## config.mk

```make
export PLATFORM = asap7
export DESIGN_NAME = mem_lat_responder
export DESIGN_NICKNAME = d
export VERILOG_FILES = /design/src/rtl/system_widths_pkg.sv /design/src/rtl/mem_lat_responder_lat_pipe.sv /design/src/rtl/mem_lat_responder.sv
export SDC_FILE = /design/constraint.sdc
export NUM_CORES = 2
export LEC_CHECK = 0
export ABC_CLOCK_PERIOD_IN_PS = 5840
export BUFFER_PORTS_ARGS = -buffer_cell BUFx4_ASAP7_75t_R
export CAP_MARGIN = 20
export CORE_UTILIZATION = 55
export CORNER = TC
export CTS_BUF_LIST = BUFx2_ASAP7_75t_R
export DETAILED_ROUTE_END_ITERATION = 6
export PLACE_DENSITY = 0.76
export SLEW_MARGIN = 15
export SYNTH_ARGS = -nofsm -noshare
export SYNTH_HDL_FRONTEND = slang
export SYNTH_SLANG_ARGS = --single-unit
```

## constraint.sdc

```tcl
# times in ps, capacitances in fF
create_clock -name clk -period 5840 [get_ports clk]
set_input_delay 584 -clock clk [delete_from_list [all_inputs] [get_ports clk]]
set_output_delay 584 -clock clk [all_outputs]
set_load 0.5 [all_outputs]
```

## src/rtl/system_widths_pkg.sv

```systemverilog
// Shared widths for the memory request/response protocol.
// ADDR_W: byte address width; MEM_DATA_W: data byte width.
package system_widths_pkg;

    localparam int ADDR_W     = 16;
    localparam int MEM_DATA_W = 8;

endpackage

```

## src/rtl/mem_lat_responder_lat_pipe.sv

```systemverilog
// lat_pipe: DEPTH-stage valid+data shift register, async active-high clear.
// Ports: clk_i, clr_i, vld_i/dat_i (stage 0 input), vld_o/dat_o (last stage).
module lat_pipe #(
    parameter int DEPTH = 4,
    parameter int W     = 8
) (
    input  logic         clk_i,
    input  logic         clr_i,
    input  logic         vld_i,
    input  logic [W-1:0] dat_i,
    output logic         vld_o,
    output logic [W-1:0] dat_o
);

    logic [DEPTH-1:0] vld_q;
    logic [DEPTH-1:0] vld_d;
    logic [W-1:0]     dat_q [DEPTH];
    logic [W-1:0]     dat_d [DEPTH];

    always_comb begin
        vld_d[0] = vld_i;
        dat_d[0] = dat_i;
        for (int i = 1; i < DEPTH; i++) begin
            vld_d[i] = vld_q[i-1];
            dat_d[i] = dat_q[i-1];
        end
    end

    // Data only moves with a valid token, so the last stage holds
    // the most recent response data while idle.
    always_ff @(posedge clk_i or posedge clr_i) begin
        if (clr_i) begin
            vld_q <= '0;
            for (int i = 0; i < DEPTH; i++) begin
                dat_q[i] <= '0;
            end
        end else begin
            vld_q <= vld_d;
            for (int i = 0; i < DEPTH; i++) begin
                if (vld_d[i]) begin
                    dat_q[i] <= dat_d[i];
                end
            end
        end
    end

    assign vld_o = vld_q[DEPTH-1];
    assign dat_o = dat_q[DEPTH-1];

endmodule

```

## src/rtl/mem_lat_responder.sv

```systemverilog
// Fixed-latency in-order memory responder with in-flight throttling.
// Ports: clk, reset, mem_req_* (request), mem_resp_* (response), out_cnt_dbg.
module mem_lat_responder
    import system_widths_pkg::*;
#(
    parameter int MEM_BYTES = 256,
    parameter int RD_LAT    = 4,
    parameter int MAX_OUT   = 4,
    localparam int CW       = $clog2(MAX_OUT + 1),
    localparam int IW       = $clog2(MEM_BYTES)
) (
    input  logic                  clk,
    input  logic                  reset,
    input  logic                  mem_req_valid,
    output logic                  mem_req_ready,
    input  logic                  mem_req_we,
    input  logic [ADDR_W-1:0]     mem_req_addr,
    input  logic [MEM_DATA_W-1:0] mem_req_write,
    output logic                  mem_resp_valid,
    output logic [MEM_DATA_W-1:0] mem_resp_data,
    output logic [CW-1:0]         out_cnt_dbg
);

    logic [MEM_DATA_W-1:0] mem_q [MEM_BYTES];
    logic [CW-1:0]         cnt_q;
    logic [CW-1:0]         cnt_d;
    logic [IW-1:0]         idx;
    logic                  acc;
    logic [MEM_DATA_W-1:0] rsp_dat;
    logic                  unused_addr;

    assign idx         = mem_req_addr[IW-1:0];
    assign unused_addr = ^mem_req_addr[ADDR_W-1:IW];
    assign acc         = mem_req_valid && mem_req_ready;

    // Writes echo their data; reads sample the array before this edge's update.
    assign rsp_dat = mem_req_we ? mem_req_write : mem_q[idx];

    always_ff @(posedge clk or posedge reset) begin
        if (reset) begin
            for (int i = 0; i < MEM_BYTES; i++) begin
                mem_q[i] <= '0;
            end
        end else if (acc && mem_req_we) begin
            mem_q[idx] <= mem_req_write;
        end
    end

    lat_pipe #(
        .DEPTH (RD_LAT),
        .W     (MEM_DATA_W)
    ) u_pipe (
        .clk_i (clk),
        .clr_i (reset),
        .vld_i (acc),
        .dat_i (rsp_dat),
        .vld_o (mem_resp_valid),
        .dat_o (mem_resp_data)
    );

    always_comb begin
        cnt_d = cnt_q;
        if (acc && !mem_resp_valid) begin
            cnt_d = cnt_q + CW'(1);
        end else if (!acc && mem_resp_valid) begin
            cnt_d = cnt_q - CW'(1);
        end
    end

    always_ff @(posedge clk or posedge reset) begin
        if (reset) begin
            cnt_q <= '0;
        end else begin
            cnt_q <= cnt_d;
        end
    end

    // A response leaving this cycle frees a slot for a same-cycle accept.
    assign mem_req_ready = (cnt_q < CW'(MAX_OUT)) || mem_resp_valid;
    assign out_cnt_dbg   = cnt_q;

endmodule

```

==> results.json <==
{
  "drt_first_pass_iters": 5,
  "max_slew_margin_pct": -2.271,
  "num-nets-final": 12865,
  "diodes": 0,
  "clk_path_buf_depth": 4,
  "status": "finished, violations left",
  "cap_violations": 0,
  "yosysWarnings": 1,
  "layout_min_cycle_time_ps": 1271,
  "violations": "slew limit",
  "rr_worst_depth": 9,
  "cts_tree": "built",
  "dr_total_vias": 115921,
  "critPathCaptureType": "flop",
  "die_area_um2": 3148,
  "rows": 200,
  "p_per_area_nw_per_um2": 384.5,
  "clk_pin_slew_worst_paths_ps": 28,
  "viasPerCell": 8.475,
  "wire_per_inst_um": 2.892,
  "pwr-share-comb_pct": 14.2,
  "synth_seq_cells": 2087,
  "cp-start-kind": "input port",
  "grt_max_degree": 185,
  "ios": 41,
  "hold_path.class": "flop to flop",
  "p_sw_mw": 0.2201,
  "p_clk_share_pct": 38.3,
  "p_sw_share_pct": 33.53,
  "grt_pass1_vias": 101454,
  "setup_viol": 0,
  "crit_required_ps": 5998,
  "min_path_cells": 1,
  "arrival_ps": 1429,
  "die_h_um": 56.11,
  "min_period_over_period_pct": 21.76,
  "tightest_slew_ps": 327.3,
  "syn2layout_area_growth_pct": 6.008,
  "p_total_mw": 0.6563,
  "hold_viol_final": 0,
  "ctsHoldBuffers": 0,
  "cts_num_sinks": 2087,
  "clock_skew_ps": 23.83,
  "clock_tree.root_cell": "BUFx2",
  "grt_pass1_wl_um": 59060,
  "synthDistinctLibCells": 33,
  "p_seq_share_pct": 47.5,
  "regToRegStartpoint": "out_cnt_dbg[2]",
  "startpoint": "mem_req_addr[0]",
  "post-dp-hpwl_um": 23010,
  "drtIter0Drc": 3957,
  "ir_drop_v": 0.0002862,
  "cts_resized": 0,
  "ys_seq_area_share_pct": 49.13,
  "gr-total-overflow": 0,
  "drive_gt1_share_pct": 31.39,
  "io_buffers": 32,
  "crit_type": "input port to flop",
  "globalplace.congestion": 0.6037,
  "antenna_left": 0,
  "p_int_mw": 0.4349,
  "grt_util_all_layers_pct": 14.58,
  "r2r_setup_slack_ps": 5197,
  "clk_latency_ps": 182,
  "rsz0062_at_grt": "false",
  "die_width_um": 56.11,
  "cts_buffers": 366,
  "timing.rr.end": "mem_q[1607]",
  "endpoint": "u_pipe.dat_d[20]",
  "cp_max_fo": 114,
  "slew_violations": 19,
  "synth_area_um2": 1610,
  "setup_tns_ps": 0,
  "syn_inst": 11224,
  "avgSynthCellArea_um2": 0.1435,
  "cts_setup_buffers": 0,
  "routed_wl_um": 39550,
  "start_util_pct": 55.17,
  "whs_ps": 49.63,
  "core_area_um2": 2919,
  "fmax_mhz": 786.9,
  "drc": 0,
  "p_leak_nw": 1356,
  "cts_max_level": 5
}
[layer usage]
metal	global-route usage [%]	vias up	routed length (µm)
M1	-	39300	-
M2	35.29	65066	12150
M3	29.94	10716	19680
M4	4.338	818	6777
M5	2.304	19	920
M6	0	2	20
M7	0	-	5
[cell usage in the layout, fill, tap and decap left out, types with 14 or more instances in the layout]
cell / netlist / routed
NAND2x1: 2279 / 2279
NOR2x1: 54 / 54
DFFASRHQNx1: 2087 / 2087
OA21x2: 2059 / 2059
BUFx24: 0 / 16
OR4x1: 55 / 55
AOI21x1: 14 / 14
OA33x2: 184 / 184
INVx2: 5 / 51
OA211x2: 995 / 995
AO21x1: 1185 / 1185
AND3x1: 34 / 34
AND4x1: 50 / 50
BUFx4: 0 / 22
BUFx6f: 13 / 33
OR3x1: 62 / 62
BUFx2: 807 / 548
BUFx3: 183 / 107
TIEHIx1: 1 / 2087
INVx1: 1044 / 1043
AND2x2: 33 / 33
[area by class of cell]
cell class                 count  area (µm²)
clock buffer                 548       39.95
clock inverter                60       3.849
fill                       14539        1212
inverter                    1050       46.23
multi-input combinational   7047       690.0
sequential                  2087       791.1
tap                          602       17.55
tie                         2087       91.29
timing repair buffer         197       27.09
[metrics by stage]
stage / instances / worst slack (ps) / instance area [µm²] / util [%]
floorplan: 13310 / 2315 / 1702 / -
global route: 13678 / 4601 / 1707 / 58.49
finish: 13678 / 4569 / 1707 / 58.49
CTS: 13662 / 4673 / 1700 / 58.25
detailed placement: 13054 / 4475 / 1656 / 56.74
global placement: 13054 / 4468 / 1656 / 56.74
[worst max-delay path, cell delays in order]
cell,delay [ps]
BUFx12,23
BUFx3,97
BUFx10,75
BUFx6f,77
BUFx24,54
BUFx3,93
OA211x2,62
OA33x2,29
AO21x1,31
AND4x1,46
AO22x1,49
OA211x2,36
[flip-flops by register name, indices dropped and copies added, names as in the netlist]
name	flops
mem_q	2048
u_pipe.dat_o	8
u_pipe.vld_q	4
out_cnt_dbg	3
u_pipe.dat_d	24
[Yosys cell counts]
cell type / number / share of area (%)
BUFx2: 807 / 3.7
AND5x1: 9 / 0.065
OR3x1: 62 / 0.34
INVx1: 1044 / 2.8
AO22x1: 8 / 0.065
AND2x4: 2 / 0.018
AND4x1: 50 / 0.32
AO32x1: 2 / 0.014
NAND2x1: 2279 / 12
OA211x2: 995 / 7.2
OA21x2: 2059 / 13
NAND2x2: 13 / 0.12
NOR2x1: 54 / 0.29
BUFx4f: 20 / 0.14
AND2x2: 33 / 0.18
TIEHIx1: 1 / 0.0027
OR4x1: 55 / 0.35
FAx1: 1 / 0.013
DFFASRHQNx1: 2087 / 49
BUFx5: 1 / 0.0072
AND3x1: 34 / 0.18
OA33x2: 184 / 1.7
INVx4: 1 / 0.0054
AO21x1: 1185 / 6.4
INVx2: 5 / 0.018
OAI21x1: 2 / 0.014
AO33x2: 1 / 0.0091
OR2x2: 4 / 0.022
BUFx3: 183 / 0.99
BUFx6f: 13 / 0.12
AOI21x1: 14 / 0.10
BUFx12f: 15 / 0.24
XNOR2x2: 1 / 0.010
[logic make-up after synthesis]
group	after synthesis	synth area share (%)
compound gates	4450	28.56
simple gates	2595	14.26
buf+inv	2089	8.021
flops	2087	49.13
xor+xnor	1	0.009959
fa+ha+maj	1	0.01268
other cells	1	0.002716
[power groups by stage]
stage	clock network, mW	logic (mW)	registers [mW]
floorplan	0	0.0776	0.339
global placement	0	0.0895	0.322
detailed placement	0	0.0901	0.322
CTS	0.250	0.0903	0.312
global route	0.267	0.0971	0.312
finish	0.251	0.0934	0.312
[how the worst min path moves through the flow]
stage          slack, ps             start          endpoint
2_1_floorplan         54   u_pipe.dat_d[8]   u_pipe.dat_d[0]
3_3_place_gp          58  u_pipe.dat_d[10]   u_pipe.dat_d[2]
3_5_place_dp          59  u_pipe.dat_d[10]   u_pipe.dat_d[2]
4_1_cts               49  u_pipe.dat_d[20]  u_pipe.dat_d[12]
5_1_grt               54  u_pipe.dat_d[19]  u_pipe.dat_d[11]
6_report              50  u_pipe.dat_d[19]  u_pipe.dat_d[11]
Note: power is estimated with default switching activity, not from simulation.
